<file path="src/rtl/ram_reader_pkg.sv">
// Shared types for the line RAM stream reader: FSM states, buffered output line and a sizing helper.
package ram_reader_pkg;

  typedef enum logic [1:0] {IDLE, ISSUE, DRAIN} reader_state_e;

  localparam int line_width_gp = 512;
  localparam int pad_width_gp  = 6;

  // Default-geometry line; the top rebuilds this shape for its own width_p.
  typedef struct packed {
    logic [line_width_gp-1:0] data;
    logic                     last;
    logic [pad_width_gp-1:0]  padbytes;
  } out_line_s;

  function automatic int safe_clog2(input int n);
    return (n <= 1) ? 1 : $clog2(n);
  endfunction

endpackage

</file>
<file path="src/rtl/ram_reader_out_buf.sv">
// Two-entry valid/ready FIFO holding lines returned from the RAM, with occupancy for credit accounting.
module ram_reader_out_buf
  import ram_reader_pkg::*;
#(
  parameter type elem_t = out_line_s
) (
  input  logic       clk_i,
  input  logic       reset_n_i,
  input  logic       push_i,
  input  elem_t      push_data_i,
  input  logic       pop_rdy_i,
  output logic       val_o,
  output elem_t      data_o,
  output logic [1:0] occ_o
);

  elem_t      mem [2];
  logic       wr_ptr, rd_ptr;
  logic [1:0] occ;
  logic       pop;

  assign val_o  = (occ != 2'd0);
  assign pop    = val_o & pop_rdy_i;
  assign data_o = mem[rd_ptr];
  assign occ_o  = occ;

  always_ff @(posedge clk_i or negedge reset_n_i) begin
    if (!reset_n_i) begin
      for (int i = 0; i < 2; i++) mem[i] <= '0;
      wr_ptr <= 1'b0;
      rd_ptr <= 1'b0;
      occ    <= 2'd0;
    end else begin
      if (push_i) begin
        mem[wr_ptr] <= push_data_i;
        wr_ptr      <= ~wr_ptr;
      end
      if (pop) rd_ptr <= ~rd_ptr;
      occ <= occ + 2'(push_i) - 2'(pop);
    end
  end

endmodule

</file>
<file path="src/rtl/ram_line_stream_reader.sv">
// Streams a byte-length request out of the line RAM: issues sequential reads, absorbs the
// one-cycle read latency and presents lines on a valid/ready port with last/pad marking.
module ram_line_stream_reader
  import ram_reader_pkg::*;
#(
  parameter  int width_p       = 512,
  parameter  int els_p         = 256,
  parameter  int len_width_p   = 16,
  localparam int addr_width_lp = safe_clog2(els_p),
  localparam int bytes_lp      = width_p / 8,
  localparam int pad_width_lp  = safe_clog2(bytes_lp)
) (
  input  logic                     clk_i,
  input  logic                     reset_n_i,
  input  logic                     req_val_i,
  input  logic [addr_width_lp-1:0] req_line_i,
  input  logic [len_width_p-1:0]   req_len_i,
  output logic                     req_rdy_o,
  output logic                     rd_v_o,
  output logic [addr_width_lp-1:0] rd_addr_o,
  input  logic                     rd_gnt_i,
  input  logic [width_p-1:0]       rd_data_i,
  output logic                     data_val_o,
  output logic [width_p-1:0]       data_o,
  output logic                     data_last_o,
  output logic [pad_width_lp-1:0]  data_padbytes_o,
  input  logic                     data_rdy_i
);

  localparam int lw1_lp = len_width_p + 1;

  typedef struct packed {
    logic [width_p-1:0]      data;
    logic                    last;
    logic [pad_width_lp-1:0] padbytes;
  } line_t;

  reader_state_e            state;
  logic [addr_width_lp-1:0] addr;
  logic [len_width_p-1:0]   lines_left;
  logic [pad_width_lp-1:0]  pad;
  logic                     inflight, inflight_last;

  logic [lw1_lp-1:0]        len_ext, lines_calc, rem_calc;
  logic [pad_width_lp-1:0]  pad_calc;
  logic [1:0]               occ;
  logic [2:0]               committed;
  logic                     pop, credit_ok, granted, last_grant;
  line_t                    push_line, out_line;

  // Line count rounds up; pad is whatever the final line carries beyond req_len_i.
  always_comb begin
    len_ext    = {1'b0, req_len_i};
    lines_calc = (len_ext + lw1_lp'(bytes_lp - 1)) / lw1_lp'(bytes_lp);
    rem_calc   = len_ext % lw1_lp'(bytes_lp);
    pad_calc   = (rem_calc == '0) ? '0 : pad_width_lp'(lw1_lp'(bytes_lp) - rem_calc);
  end

  // Buffer slots already claimed by stored lines plus the read whose data lands next cycle.
  assign pop        = data_val_o & data_rdy_i;
  assign committed  = 3'(occ) + 3'(inflight);
  assign credit_ok  = (committed < 3'd2) || ((committed == 3'd2) && pop);
  assign rd_v_o     = (state == ISSUE) && credit_ok;
  assign rd_addr_o  = addr;
  assign req_rdy_o  = (state == IDLE);
  assign granted    = rd_v_o & rd_gnt_i;
  assign last_grant = granted && (lines_left == len_width_p'(1));

  always_ff @(posedge clk_i or negedge reset_n_i) begin
    if (!reset_n_i) begin
      state         <= IDLE;
      addr          <= '0;
      lines_left    <= '0;
      pad           <= '0;
      inflight      <= 1'b0;
      inflight_last <= 1'b0;
    end else begin
      inflight      <= granted;
      inflight_last <= last_grant;
      case (state)
        IDLE: if (req_val_i && (req_len_i != '0)) begin
          addr       <= req_line_i;
          lines_left <= lines_calc[len_width_p-1:0];
          pad        <= pad_calc;
          state      <= ISSUE;
        end
        ISSUE: if (granted) begin
          addr       <= (addr == addr_width_lp'(els_p - 1)) ? '0 : addr + 1'b1;
          lines_left <= lines_left - 1'b1;
          if (last_grant) state <= DRAIN;
        end
        DRAIN: if (pop && data_last_o) state <= IDLE;
        default: state <= IDLE;
      endcase
    end
  end

  always_comb begin
    push_line          = '0;
    push_line.data     = rd_data_i;
    push_line.last     = inflight_last;
    push_line.padbytes = inflight_last ? pad : '0;
  end

  ram_reader_out_buf #(.elem_t(line_t)) u_out_buf (
    .clk_i      (clk_i),
    .reset_n_i  (reset_n_i),
    .push_i     (inflight),
    .push_data_i(push_line),
    .pop_rdy_i  (data_rdy_i),
    .val_o      (data_val_o),
    .data_o     (out_line),
    .occ_o      (occ)
  );

  assign data_o          = out_line.data;
  assign data_last_o     = out_line.last;
  assign data_padbytes_o = out_line.padbytes;

endmodule
</file>
<file path="config.mk">
export PLATFORM = ihp-sg13g2
export DESIGN_NAME = ram_line_stream_reader
export DESIGN_NICKNAME = d
export VERILOG_FILES = /design/src/rtl/ram_reader_pkg.sv /design/src/rtl/ram_reader_out_buf.sv /design/src/rtl/ram_line_stream_reader.sv
export SDC_FILE = /design/constraint.sdc
export NUM_CORES = 1
export LEC_CHECK = 0
export ABC_AREA = 1
export BUFFER_PORTS_ARGS = -buffer_cell sg13g2_buf_4
export CAP_MARGIN = 15
export CORE_MARGIN = 20
export CORE_UTILIZATION = 56
export CTS_CLUSTER_DIAMETER = 60
export DETAILED_ROUTE_END_ITERATION = 7
export PLACE_DENSITY = 0.84
export SLEW_MARGIN = 20
export SYNTH_ARGS = -nofsm -noshare
export SYNTH_HDL_FRONTEND = slang
export SYNTH_HIERARCHICAL = 1
export SYNTH_SLANG_ARGS = --single-unit
</file>
<file path="constraint.sdc">
create_clock -name clk_i -period 1.8 [get_ports clk_i]
set_input_delay 0.09 -clock clk_i [delete_from_list [all_inputs] [get_ports clk_i]]
set_output_delay 0.09 -clock clk_i [all_outputs]
set_load 0.02 [all_outputs]
</file>
# Word-level counts from Yosys, hierarchy flattened
# Index checks and enable logic that the tools add are counted.
[totals]
wordCells = 76
input_bits = 541
reg_bits = 1076
[op_classes]
n_reduce_logical = 15
bitwise = 6
n_addsub = 7
magnitude_cmp = 4
n_mux = 20
n_eq_ne = 9
[op_table]
columns = ["cell", "n"]
rows = [
  ["$mux 519", 4],
  ["$bwmux 1038", 1],
  ["$demux 519 s1", 1],
  ["$mux 16", 2],
  ["$pmux 16 s2", 1],
  ["$mux 8", 3],
  ["$add 16x6->17 const B", 1],
  ["$logic_not 17->1", 1],
  ["$eq 16x1->1 const B", 1],
  ["$pmux 8 s2", 1],
  ["$reduce_bool 16->1", 1],
  ["$sub 16x1->16 const B", 1],
  ["$mux 6", 2],
  ["$add 8x1->8 const B", 1],
  ["$eq 8x8->1 const B", 1],
  ["$mux 2", 4],
  ["$logic_and 1x1->1", 6],
  ["$ne 2x2->1 const B", 3],
  ["$pmux 2 s3", 1],
  ["$sub 1x6->6 const A", 1],
  ["$ge 2x2->1 const B", 2],
  ["$not 1->2", 2],
  ["$reduce_and 4->1", 1],
  ["$reduce_bool 2->1", 2],
  ["15 further kinds", 17],
]

# Longest topological paths before layout
# Gate-level depths: netlist of the first run.
[logic_depth]
word_depth = 10
ltp_mapped = 13
mapped_depth_nobuf = 13

# Modules after synthesis
# The synthesis of the first run kept the hierarchy.
[modules_own_cells]
columns = ["mod", "seq_area_each_um2", "area_each_um2", "cells_per_inst", "n_inst"]
rows = [
  ["ram_reader_out_buf", 51046.3, 88051.0, 4470, 1],
  ["ram_line_stream_reader", 1665.6, 3900.7, 286, 1],
]

# Worst setup path after synthesis of the first run
# OpenSTA, ideal clock, no wires.
[synth_path]
path_kind = "register -> register"
startpoint = "register u_out_buf.occ[0], in the netlist u_out_buf/occ_o[0]"
endpoint = "register lines_left[15]"
stages_incl_launch_ff = 14
path_slack_ns = 0.382
period_less_slack_ns = 1.418
arrival_time_ns = 1.291
required_ns = 1.673
path_cell_list = "dfrbpq_1 > inv_1 > nand2_1 > a22oi_1 > nand3b_1 > inv_1 > nand2_1 > nand2_1 > nand2_2 > nor2_2 > nand2_2 > nor2_1 > nor2_1 > nor3_2"
[synth_between]
elab_chain_cells = 8
word_cells_on_any_way = 11
cone_classes = "add/sub: 1; order compare: 1; eq/ne: 2; bitwise: 2; reduce/logical: 5"
[synth_rtl]
columns = ["element", "line", "source"]
rows = [
  ["start: declaration", "ram_reader_out_buf.sv:19", "logic [1:0] occ;"],
  ["start signal: assignment", "ram_reader_out_buf.sv:39", "occ <= occ + 2'(push_i) - 2'(pop);"],
  ["$reduce_bool 2->1", "ram_reader_out_buf.sv:22", "assign val_o = (occ != 2'd0);"],
  ["via data_val_o", "ram_line_stream_reader.sv:23", "output logic data_val_o,"],
  ["$and 1x1->1", "ram_line_stream_reader.sv:60", "assign pop = data_val_o & data_rdy_i;"],
  ["$logic_and 1x1->1", "ram_line_stream_reader.sv:62", "assign credit_ok = (committed < 3'd2) || ((committed == 3'd2) && pop);"],
  ["$logic_or 1x1->1", "ram_line_stream_reader.sv:62", ""],
  ["$logic_and 1x1->1", "ram_line_stream_reader.sv:63", "assign rd_v_o = (state == ISSUE) && credit_ok;"],
  ["via rd_v_o", "ram_line_stream_reader.sv:19", "output logic rd_v_o,"],
  ["$and 1x1->1", "ram_line_stream_reader.sv:66", "assign granted = rd_v_o & rd_gnt_i;"],
  ["$ne 2x2->1 (no line)", "n/a", ""],
  ["$reduce_and 3->1 (no line)", "n/a", ""],
  ["end signal: assignment", "ram_line_stream_reader.sv:83", "lines_left <= lines_calc[len_width_p-1:0];"],
  ["end signal: assignment", "ram_line_stream_reader.sv:89", "lines_left <= lines_left - 1'b1;"],
  ["end: declaration", "ram_line_stream_reader.sv:40", "logic [len_width_p-1:0] lines_left;"],
]
# The timed path passes the listed nets, and every way through them passes these cells.
# A chain may end at the register's enable or synchronous reset.

# Worst setup path in the final report of the first run
[layout_path]
startpoint = "input port req_len_i[1]"
endpoint = "register pad[5]"
[layout_between]
elab_chain_cells = 3
word_cells_on_any_way = 6
cone_classes = "add/sub: 1; mux: 1; reduce/logical: 4"
[layout_rtl]
columns = ["element", "line", "source"]
rows = [
  ["start: declaration", "ram_line_stream_reader.sv:17", "input logic [len_width_p-1:0] req_len_i,"],
  ["parallel branches: the longest is 3 deep, another holds $sub 1x6->6", "n/a", ""],
  ["end signal: assignment", "ram_line_stream_reader.sv:84", "pad <= pad_calc;"],
  ["end: declaration", "ram_line_stream_reader.sv:41", "logic [pad_width_lp-1:0] pad;"],
]
# Several ways; the timed one is not identified.

==> results of run 1 <==
==> cell usage after synthesis, types with 2 or more instances <==
| cell | number |
|---|---|
| nor3_1 | 9 |
| xor2_1 | 5 |
| nand2_1 | 1081 |
| buf_16 | 94 |
| inv_1 | 561 |
| and2_1 | 5 |
| buf_4 | 142 |
| o21ai_1 | 1061 |
| nor2_1 | 32 |
| mux2_1 | 520 |
| a22oi_1 | 7 |
| dfrbpq_1 | 1076 |
| nor2_2 | 6 |
| a21o_1 | 2 |
| xnor2_1 | 11 |
| nand2b_1 | 4 |
| buf_1 | 5 |
| nor3_2 | 6 |
| nor2b_1 | 4 |
| nand4_1 | 4 |
| buf_2 | 6 |
| nand3_1 | 14 |
| buf_8 | 57 |
| nand2_2 | 4 |
| a21oi_1 | 32 |
| inv_2 | 2 |
==> logic make-up after synthesis <==
logic type	count (synthesis)	synth area share, %
AOI/OAI and AO/OA	1102	10.9
xor gates and xnor gates	16	0.253
buffers and inverters	867	11.8
DFF	1076	57.3
muxes	520	10.3
and+or+nand+nor	1175	9.49
==> repair_timing <==
item / 4_1_cts / 5_1_grt
gates resized for setup: 1 / 29
pin swaps: 0 / 1
endpoints found under the hold margin: 1059 / 0
hold buffers: 544 / 0
setup endpoints to repair: 1 / 145
setup buffers: 0 / 2
==> where the power goes <==
part           total, mW  switching [mW]  internal (mW)
logic               44.0            24.8           19.2
registers           52.9            4.92           48.0
clock network       24.4            8.40           16.0
==> final timing paths <==
check                                endpoint  slack, ns  depth (start not counted)
min in group asynchronous  u_out_buf/mem[718]       0.44                          3
setup reg to reg               lines_left[15]       0.09                         12
max in group asynchronous  u_out_buf/mem[408]       0.49                          6
hold / removal                  lines_left[2]       0.13                          5
setup / recovery                       pad[5]      -0.02                          9
hold reg to reg            u_out_buf/mem[239]       0.29                          2
==> stage by stage <==
| step | TNS, ns | util [%] |
|---|---|---|
| 3_3_place_gp | 0 | 65.2 |
| 4_1_cts | 0 | 76.2 |
| 6_report | -0.0202 | 76.3 |
| 3_5_place_dp | 0 | 65.2 |
| 2_1_floorplan | 0 | - |
| 5_1_grt | -0.0317 | 76.3 |
==> worst min-delay path, delay by kind of cell <==
family	cells	cell delay (ns)
AO/OA/AOI/OAI	2	0.18
buffers and inverters	1	0.06
AND/OR/NAND/NOR	2	0.17
==> flip-flops by register name, indices dropped and copies added (netlist names) <==
register,count
u_out_buf/mem,1038
pad,6
inflight_last,1
state,2
lines_left,16
rd_addr_o,8
u_out_buf/occ_o,2
u_out_buf/rd_ptr,1
u_out_buf/wr_ptr,1
inflight,1
==> cell type report <==
cell class,count,area (sq um)
sequential,1076,52700
fill,5137,38400
timing repair buffer,2342,30400
multi-input combinational,2813,28400
clock buffer,199,8980
inverter,563,3070
clock inverter,15,94.3
==> per-layer routing <==
metal,global-route usage (%),vias up,wire length (um)
Metal1,-,20849,-
Metal2,47.4,24574,146000
Metal3,24.8,4173,114000
Metal4,3.54,77,37600
Metal5,0.0154,-,640
==> results.md, run 1 <==
* Run status: finished, violations left
* Failing checks: max-fanout violations, negative setup slack
* Initial Util at a little under three fifths
* Placed inst area at between 100,000 and 150,000 sq um
* CP Capture Type: register
* Placed insts at approximately 6,200
* Number of max-cap violations at 0
* Clk root buf: buf_16
* N_taps at 0
* Worst Hold Class: in2reg
* Avg Synthesized Cell Area at 19.3 sq um
* Rows at 106
* Largest net degree at the start of global routing at 17
* Post-DR wirelength/cell at 42.5 um
* Number of cells produced by synthesis at 4,756
* Antenna-violating nets left at 0
* Critical path's most frequent cell: dlygate4sd3_1
* Clock transition at path regs at 0.02 ns
* CTS H-tree lvls at 5
* GRT overflow at 0
* CTS buffer count at 187
* Setup Viol. Count Final at 1
* Top cells by area, synth: dfrbpq_1, o21ai_1, mux2_1, nand2_1, buf_16
* Initial antenna violation count at 0
* Min Tclk post-route at 1.82 ns
* GRT Total Usage at 18.3%
* # DRC at 0
* Fin area at 124,000 sq um
* Worst Setup SP: req_len_i[1]
* Yosys reg bits at around 1,100
* Pins over their slew limit at 0
* First-pass GRT wire length at 410,000 um
* Core ar. at 162,000 sq um
* Crit-path max FO at 4
* Clock tree buffer depth at 4
* Iter 0 DRT Violations at 5,869
* CTS tree: built
* Worst path max stage delay at 0.40 ns
* Clock Latency Late Sink at 0.41 ns
* Worst-Margin Slew at 0.331 ns
* Worst relative slew slack at 86.8%
* Static Leak at between 3000 and 4000 nW
* Critical Path RT at roughly 2.1 ns
* CP Class: in2reg
* Die Footprint at 198,000 sq um
* I/O Buffers at 1,070
* Die width at between 400 and 500 um
* YS warnings at 4
* Vias per cell at about 7.1
* Crit-path cells: dlygate4sd3_1 > buf_4 > nor2_2 > nand3_1 > nor2_1 > xor2_1 > dlygate4sd3_1 > a21oi_1 > dlygate4sd3_1
* Detailed Routing Iterations Pass 1 at 7
* Synthesis-to-layout area growth at 34.5%
* CP delay by family, top: buffers and inverters
* Startpoint Class: input port
* Max Freq at 549 MHz
* Vias after detailed routing at 49,673
* PnR Total Power at 121 mW
* Layout cell share with drive strength beyond 1 at 20.6%
* Final Hold Fails at 0
* Synth top area share at approximately 57%
* NumNets Final at 7,524
* Most frequent cells in the layout: buf_4, nand2_1, dfrbpq_1, o21ai_1, buf_1
* Crit path DAT at 2.10 ns
* P per Cell Area at 981 nW/um^2
* Finished Layout Cells at approximately 7,000
* Seq/Total Area, Yosys at between 50% and 60%
* GPL Wtd Cong at 0.647
* Floorplan die height at 445 um
* Io pins at around 1,100
* Post-Syn Area at 92,000 sq um
* Most common cell after layout, fill and taps aside: buf_4
* WP buf/inv at 4
* Peak supply drop at 29.3 mV
* Drt total wl at 298,000 um
* Hold path start: req_len_i[8]
* Primary FF master, synth: dfrbpq_1
* CTS Sinks at 1,076
* Syn nets at 5,297
* Yosys cell types at 32
* Fin crit share at 101%
* Pre-CTS WS at 0.165 ns
* Pins over their fanout limit at 1
* Skew final at 0.0188 ns
* Post-DP HPWL at ~180,000 um
* Antenna fix cells at 0
* RR Startpoint: lines_left[3]
* Setup ws final at -0.0202 ns
* Vias in the first global route at 46,657
* Fin Hold WS at between 0.1 and 0.15 ns
* Slowest stage cell, crit path: dlygate4sd3_1
* Largest area contributor in the netlist: dfrbpq_1
Note: power is estimated with default switching activity, not from simulation.
==> inputs of run 2 (changes only) <==
--- a/config.mk
+++ b/config.mk
@@ -5,14 +5,13 @@
 export SDC_FILE = /design/constraint.sdc
 export NUM_CORES = 1
 export LEC_CHECK = 0
-export ABC_AREA = 1
 export BUFFER_PORTS_ARGS = -buffer_cell sg13g2_buf_4
 export CAP_MARGIN = 15
 export CORE_MARGIN = 20
-export CORE_UTILIZATION = 56
+export CORE_UTILIZATION = 55
 export CTS_CLUSTER_DIAMETER = 60
 export DETAILED_ROUTE_END_ITERATION = 7
-export PLACE_DENSITY = 0.84
+export PLACE_DENSITY = 0.83
 export SLEW_MARGIN = 20
 export SYNTH_ARGS = -nofsm -noshare
 export SYNTH_HDL_FRONTEND = slang
==> run 2 against run 1 <==
- the flow finishes with violations (max-fanout violations)
- sequential power up 1%
- critical path depth up 1
- clock skew up 0.0028 ns
- synthesized cell count down 36%
- total power up 1.9%
- first-iteration DRC count down 51%
- cell count down 25%
- combinational power up 4%
- wire length down 17%
- flip-flop and latch count unchanged
- critical path type unchanged
- highest routed layer unchanged
==> results.md, run 2 <==
* Run status: finished, violations left
* Failing checks: max-fanout violations
* Startpoint Class: input port
* GRT Total Usage at 15.9% (-2.4 points)
* Vias after detailed routing at 36,067 (-27%)
* Peak supply drop at 32.3 mV (+10%)
* Initial Util at 55.5% (-1.2 points)
* YS warnings at 4 (unchanged)
* Critical Path RT at 2.08 ns (about the same)
* Post-route setup TNS at 0 ns (+0.0202 ns)
* I/O Buffers at 1,070 (unchanged)
* CP Capture Type: register
* Vias in the first global route at 37,350 (-20%)
* # DRC at 0 (unchanged)
* Clock tree buffer depth at 4 (unchanged)
* Drt total wl at 246,000 um (-17%)
* Post-synth top cells: mux2_1, dfrbpq_1, buf_8
* Synthesis-to-layout area growth at 37.9%
* RSZ-0062 raised after global routing: no
* Metal3 usage at 22.0% (-2.8 points)
* Setup ws final at 0.0682 ns (+0.0884 ns)
* Placed insts at 4,467 (-29%)
* Number of cells produced by synthesis at 3,052 (-36%)
* CTS H-tree lvls at 5 (unchanged)
* Worst-Margin Slew at 0.400 ns (+0.0689 ns)
* Post-Syn Area at 88,100 sq um (-4.2%)
* Max Freq at 577 MHz (+5.1%)
* CTS tree: built
* Placed inst area at 104,000 sq um (-2.0%)
* CTS Sinks at 1,076 (unchanged)
* Largest Register: u_out_buf/mem
* Top cells by area, synth: dfrbpq_1, mux2_1, buf_8, buf_16, o21ai_1
* Min Tclk post-route at 1.73 ns (-0.0884 ns)
* Largest area contributor in the netlist: dfrbpq_1
* Number of flip-flops in the largest register at 1,038 (unchanged)
* Setup Buffers After CTS at 0 (unchanged)
* Seq/Total Area, Yosys at 59.8% (+2.5 points)
* Final Hold Fails at 0 (unchanged)
* Fin area at 122,000 sq um (-1.7%)
* GPL Wtd Cong at 0.666 (+2.9%)
* Pins over their fanout limit at 1 (unchanged)
* Syn nets at 3,593 (-32%)
* Yosys reg bits at 1,076 (unchanged)
* Initial antenna violation count at 3 (+3)
* PnR Total Power at 124 mW (+1.9%)
* Post-DP HPWL at 163,000 um (-8.8%)
* Metal2 usage at 41.9% (-5.5 points)
* GRT busiest layer: Metal2
* Detailed Routing Iterations Pass 1 at 5 (-2)
* Pre-CTS WS at 0.270 ns (+0.105 ns)
* Post-DR wirelength/cell at 47.1 um (+11%)
* Floorplan die height at 440 um (-1.1%)
* Antenna-violating nets left at 0 (unchanged)
* Static Leak at 3860 nW (-0.77%)
* CP Class: in2reg
* Crit-path max FO at 5 (+1)
* P per Cell Area at 1020 nW/um^2 (+3.7%)
* N_taps at 0 (unchanged)
* Clk root buf: buf_16
* First-pass GRT wire length at 346,000 um (-16%)
* Pins over their slew limit at 0 (unchanged)
* GRT overflow at 0 (unchanged)
* Primary FF master, synth: dfrbpq_1
* Clock Latency Late Sink at 0.41 ns (about the same)
* Io pins at 1,071 (unchanged)
* Antenna fix cells at 0 (unchanged)
* Crit path DAT at 2.01 ns (-0.09 ns)
* Clock transition at path regs at 0.02 ns (about the same)
* Core ar. at 159,000 sq um (-2.1%)
* NumNets Final at 5,736 (-24%)
* Die Footprint at 194,000 sq um (-2.2%)
* Most frequent cells in the layout: mux2_1, buf_4, dfrbpq_1, dlygate4sd3_1, buf_1
* Most common cell after layout, fill and taps aside: mux2_1
* Iter 0 DRT Violations at 2,849 (-51%)
* Worst relative slew slack at 84.1% (-2.7 points)
* Skew final at 0.0215 ns (+0.00277 ns)
* Synth top area share at 59.8% (+2.5 points)
* GRT Metal4 Usage at 1.80% (-1.7 points)
* Rows at 105 (-0.94%)
* Fin crit share at 96.2% (-4.9 points)
* Yosys cell types at 33 (+3.1%)
* Finished Layout Cells at 5,224 (-25%)
* Largest net degree at the start of global routing at 17 (unchanged)
* Setup Viol. Count Final at 0 (-1)
* Layout cell share with drive strength beyond 1 at 27.0% (+6.4 points)
* CTS buffer count at 188 (+0.53%)
* Avg Synthesized Cell Area at 28.9 sq um (+49%)
* Worst Hold Class: in2reg
* Die width at 440 um (-1.1%)
* Number of max-cap violations at 0 (unchanged)
* Vias per cell at 6.90 (-2.6%)
* Most common cell in the netlist: mux2_1
==> run 2: cell count changes in the layout (fill, tap and decap cells not counted), moves of 7 or more <==
cell,delta
inv_1,-546
and2_1,+13
buf_4,-11
nand2_1,-1061
nor4_1,+7
o21ai_1,-1018
a21oi_1,-10
buf_2,-34
mux2_1,+1040
buf_8,+24
buf_1,-169
nor2_1,-17
==> run 2: repair_timing <==
action,in CTS,in global routing
gates resized for setup,2,0
setup endpoints to repair,12,0
hold buffers,538,0
hold endpoints to repair,1053,0
==> run 2: layout make-up <==
cell class                      count  area (sq um)
Clock buffer                      202          9100
Fill cell                        4748         37100
Sequential cell                  1076         52700
Clock inverter                     17           111
Multi-Input combinational cell   1769         30300
Inverter                           14          76.2
Timing Repair Buffer             2146         29200
==> run 2: metrics by stage <==
stage	hold WS, ns	utilization (%)
2_1_floorplan	0.187	-
3_3_place_gp	0.277	65.3
3_5_place_dp	0.282	65.3
4_1_cts	0.00179	76.6
5_1_grt	0.0304	76.6
6_report	0.0847	76.6
==> run 2: where the power goes <==
| part | internal (mW) | switching (mW) |
|---|---|---|
| Clock | 16.2 | 8.13 |
| Sequential | 48.5 | 5.04 |
| Combinational | 25.2 | 20.5 |
| Total | 90.0 | 33.7 |
==> run 2: worst paths after layout <==
kind	endpoint	slack, ns	startpoint	cells past startpoint
min in group asynchronous	u_out_buf/mem[620]	0.45	reset_n_i	4
worst max-delay path	lines_left[9]	0.07	req_len_i[1]	10
max in group asynchronous	u_out_buf/mem[963]	0.62	reset_n_i	6
worst min-delay path	lines_left[3]	0.08	req_len_i[9]	5
worst max register to register	rd_addr_o[0]	0.19	u_out_buf/occ_o[0]	8
worst min register to register	pad[1]	0.30	pad[1]	2
==> run 2: logic make-up (layout without fill, tap and decap cells) <==
logic type	after synthesis	count (layout)	synth area share, %
buffers and inverters	207	2379	5.76
xor gates and xnor gates	15	15	0.247
AOI/OAI and AO/OA	78	78	0.844
DFF	1076	1076	59.8
and+or+nand+nor	116	116	1.22
muxes	1560	1560	32.1
==> run 2: critical path, stage by stage <==
cell and delay, ns:
dlygate4sd3_1 0.38, buf_4 0.10, nor4_2 0.22, buf_1 0.20, nand2_1 0.21, nand3_1 0.15, xnor2_1 0.12, dlygate4sd3_1 0.41
nand2_1 0.05, a22oi_1 0.07
==> run 2: layer usage <==
layer,wire (um),up-vias
Metal3,96400,1589
Metal1,-,16279
Metal5,144,-
Metal4,15800,17
Metal2,134000,18182
==> inputs of run 3 (changes only) <==
--- a/config.mk
+++ b/config.mk
@@ -12,8 +12,8 @@
 export CTS_CLUSTER_DIAMETER = 60
 export DETAILED_ROUTE_END_ITERATION = 7
 export PLACE_DENSITY = 0.83
+export SETUP_SLACK_MARGIN = 0.2
 export SLEW_MARGIN = 20
 export SYNTH_ARGS = -nofsm -noshare
 export SYNTH_HDL_FRONTEND = slang
-export SYNTH_HIERARCHICAL = 1
 export SYNTH_SLANG_ARGS = --single-unit
==> run 3 against run 2 <==
- the flow still finishes with violations (max-fanout violations)
- total power is 0.24% higher
- combinational power hardly changed
- clock-buffer cell count is 4 higher
- non-clock buffer count is 32 higher
- area after synthesis is 3.7% lower
- sequential power hardly changed
- utilization is 3.6 points higher
- via count is 2.5% higher
- fmax is 6.1% higher
- die area is 3.3% lower
- register-to-register slack better by 0.12 ns
- critical path type unchanged
- critical endpoint is now lines_left[7]
- largest power group unchanged
==> results.md, run 3 <==
* CTS H-tree lvls at 5 (unchanged)
* Yosys reg bits at 1,076 (unchanged)
* Rows at 103 (-1.9%)
* Number of flip-flops in the largest register at 1,038 (unchanged)
* Avg Synthesized Cell Area at 27.6 sq um (-4.3%)
* CP Class: in2reg
* CTS Sinks at 1,076 (unchanged)
* Final core occ at 80.2% (+3.6 points)
* Core ar. at 153,000 sq um (-3.7%)
* Clk root buf: buf_16
* Primary FF master, synth: dfrbpq_1
* CP Capture Type: register
* Number of max-cap violations at 0 (unchanged)
* YS warnings at 1 (-3)
* Failing checks: max-fanout violations
* Post-route setup TNS at 0 ns (unchanged)
* Vias per cell at 7.04 (+1.9%)
* RR Startpoint: inflight
* Die Footprint at 187,000 sq um (-3.3%)
* Initial antenna violation count at 1 (-2)
* Number of cells produced by synthesis at 3,072 (+0.66%)
* GRT overflow at 0 (unchanged)
* Filler Cells Inserted at 4,157 (-12%)
* Internal reg-to-reg setup slack at 0.31 ns (+0.12 ns)
* NumNets Final at 5,768 (+0.56%)
* Pins over their fanout limit at 1 (unchanged)
* Pre-CTS WS at 0.276 ns (+0.00650 ns)
* Vias after detailed routing at 36,981 (+2.5%)
* Clock Latency Late Sink at 0.42 ns (about the same)
* Setup ws final at 0.167 ns (+0.0991 ns)
* Pins over their slew limit at 0 (unchanged)
* Clock tree buffer depth at 4 (unchanged)
* Reg2reg path depth at 6 (-2)
* Vias in the first global route at 37,642 (+0.78%)
* Top cells by area, synth: dfrbpq_1, mux2_1, buf_1, o21ai_1, buf_2
* Yosys cell types at 34 (+3.0%)
* Most common cell after layout, fill and taps aside: mux2_1
* Syn nets at 3,613 (+0.56%)
* Clock transition at path regs at 0.02 ns (about the same)
* N_taps at 0 (unchanged)
* First-pass GRT wire length at 353,000 um (+2.1%)
* R2r endpoint: u_out_buf.mem[920]
* # DRC at 0 (unchanged)
* Max Freq at 613 MHz (+6.1%)
* Fin area at 123,000 sq um (+0.81%)
* Seq/Total Area, Yosys at 62.1% (+2.3 points)
* Peak supply drop at 17.2 mV (-47%)
* Die width at 433 um (-1.7%)
* Critical Path RT at 2.08 ns (about the same)
* Crit-path max FO at 7 (+2)
* Post-DP HPWL at 164,000 um (+1.0%)
* Routed wl Metal4 at 15,500 um (-1.6%)
* Layout cell share with drive strength beyond 1 at 28.4% (+1.4 points)
* Worst Setup SP: req_len_i[0]
* Largest net degree at the start of global routing at 17 (unchanged)
* Skew final at 0.0206 ns (-0.000880 ns)
* P per Cell Area at 1010 nW/um^2 (-0.56%)
* GPL Wtd Cong at 0.669 (+0.50%)
* Final Hold Fails at 0 (unchanged)
* Startpoint Class: input port
* Crit path DAT at 1.91 ns (-0.10 ns)
* Worst relative slew slack at 86.8% (+2.7 points)
* GRT Total Usage at 16.7% (+0.86 points)
* Drt total wl at 259,000 um (+5.2%)
* CTS tree: built
* Largest area contributor in the netlist: dfrbpq_1
* Min Tclk post-route at 1.63 ns (-0.0991 ns)
* Setup Viol. Count Final at 0 (unchanged)
* Run status: finished, violations left
* Post-DR wirelength/cell at 49.3 um (+4.6%)
* Worst Hold Class: in2reg
* Antenna-violating nets left at 0 (unchanged)
* Iter 0 DRT Violations at 2,856 (+0.25%)
* Most frequent cells in the layout: mux2_1, buf_4, dfrbpq_1, dlygate4sd3_1, buf_1
* Wl on Metal2 at 139,000 um (+3.9%)
* Worst-Margin Slew at 0.331 ns (-0.0686 ns)
* Post-Syn Area at 84,900 sq um (-3.7%)
* Floorplan die height at 433 um (-1.7%)
* Largest Register: u_out_buf.mem
* CTS buffer count at 189 (+0.53%)
* RSZ-0062 raised after global routing: yes
* Most common cell in the netlist: mux2_1
* Crit path capture: lines_left[7]
* PnR Total Power at 124 mW (+0.24%)
* Io pins at 1,071 (unchanged)
* Post-synth top cells: mux2_1, dfrbpq_1, buf_1
* Static Leak at 3480 nW (-10%)
* Placed inst area at 104,000 sq um (+0.12%)
* Hold depth at 4 (-1)
* I/O Buffers at 1,070 (unchanged)
* Fin crit share at 90.7% (-5.5 points)
* Detailed Routing Iterations Pass 1 at 5 (unchanged)
* Initial Util at 55.5% (about the same)
* Synth top area share at 62.1% (+2.3 points)
* Synthesis-to-layout area growth at 44.4%
* Metal3 WL at 104,000 um (+7.7%)
==> run 3: cell count changes after synthesis, moves of 5 or more <==
cell	change
a21oi_1	-14
and2_1	-5
buf_1	+156
buf_16	-47
buf_2	+13
buf_4	-9
buf_8	-92
mux2_1	-9
nand2_1	+18
nor2_1	+6
xnor2_1	+5
==> run 3: worst min-delay path by stage <==
stage | from | endpoint | slack [ns]
finish | req_len_i[9] | lines_left[3] | 0.09
floorplan | reset_n_i | inflight | 0.19
CTS | req_len_i[7] | lines_left[1] | 0.009
detailed placement | u_out_buf.mem[1] | u_out_buf.mem[1] | 0.28
global route | req_len_i[9] | lines_left[3] | 0.03
global placement | u_out_buf.mem[520] | u_out_buf.mem[520] | 0.27
==> run 3: timing repair <==
action                     4_1_cts  5_1_grt
hold endpoints to repair      1055        0
gates resized for setup         93       49
hold buffers                   539        0
pin swaps                        0        0
setup endpoints to repair      306      348
setup buffers                    0        3
==> run 3: per-stage QoR <==
| stage | hold slack, ns | cells |
|---|---|---|
| after detailed placement | 0.278 | 4494 |
| after floorplan | 0.187 | 3072 |
| after CTS | 0.00890 | 5252 |
| after global placement | 0.272 | 4490 |
| after global routing | 0.0294 | 5256 |
| final | 0.0851 | 5256 |
==> run 3: routing by layer <==
| metal | vias to the layer above | global-route usage, % | part of all wire, % |
|---|---|---|---|
| Metal3 | 1690 | 24.0 | 40 |
| Metal1 | 16326 | - | - |
| Metal5 | - | 0.115 | 0.23 |
| Metal4 | 20 | 1.34 | 6.0 |
| Metal2 | 18945 | 43.6 | 54 |
==> run 3: layout make-up <==
cell class	instances	area [sq um]	area share, %
multi-input cells	1770	30300	24.7
repair buffers	2178	30100	24.5
clock inverters	13	74.4	0.0607
clock buffers	206	9320	7.61
diodes	1	5.44	0.00444
inverters	12	67.1	0.0548
flip-flops and latches	1076	52700	43.0
==> run 3: critical path: stages <==
cell and delay (ns):
dlygate4sd3_1 0.37, buf_4 0.09, nor4_2 0.29, a21oi_1 0.33, nand4_1 0.13, xnor2_1 0.07
dlygate4sd3_1 0.39, a22oi_1 0.09, nand2_1 0.06
==> run 3: kinds of logic (layout without fill, tap and decap cells) <==
logic type,after synthesis,in the layout,share of synthesized area [%]
simple gates,135,135,1.47
xor+xnor,17,17,0.291
compound gates,67,67,0.775
mux,1551,1551,33.1
other cells,0,1,0
buf+inv,226,2409,2.22
flops,1076,1076,62.1
==> run 3: power by group <==
part / total [mW] / internal [mW] / switching, mW
registers: 53.7 / 48.4 / 5.28
logic: 45.4 / 24.8 / 20.6
clock network: 24.9 / 16.6 / 8.28
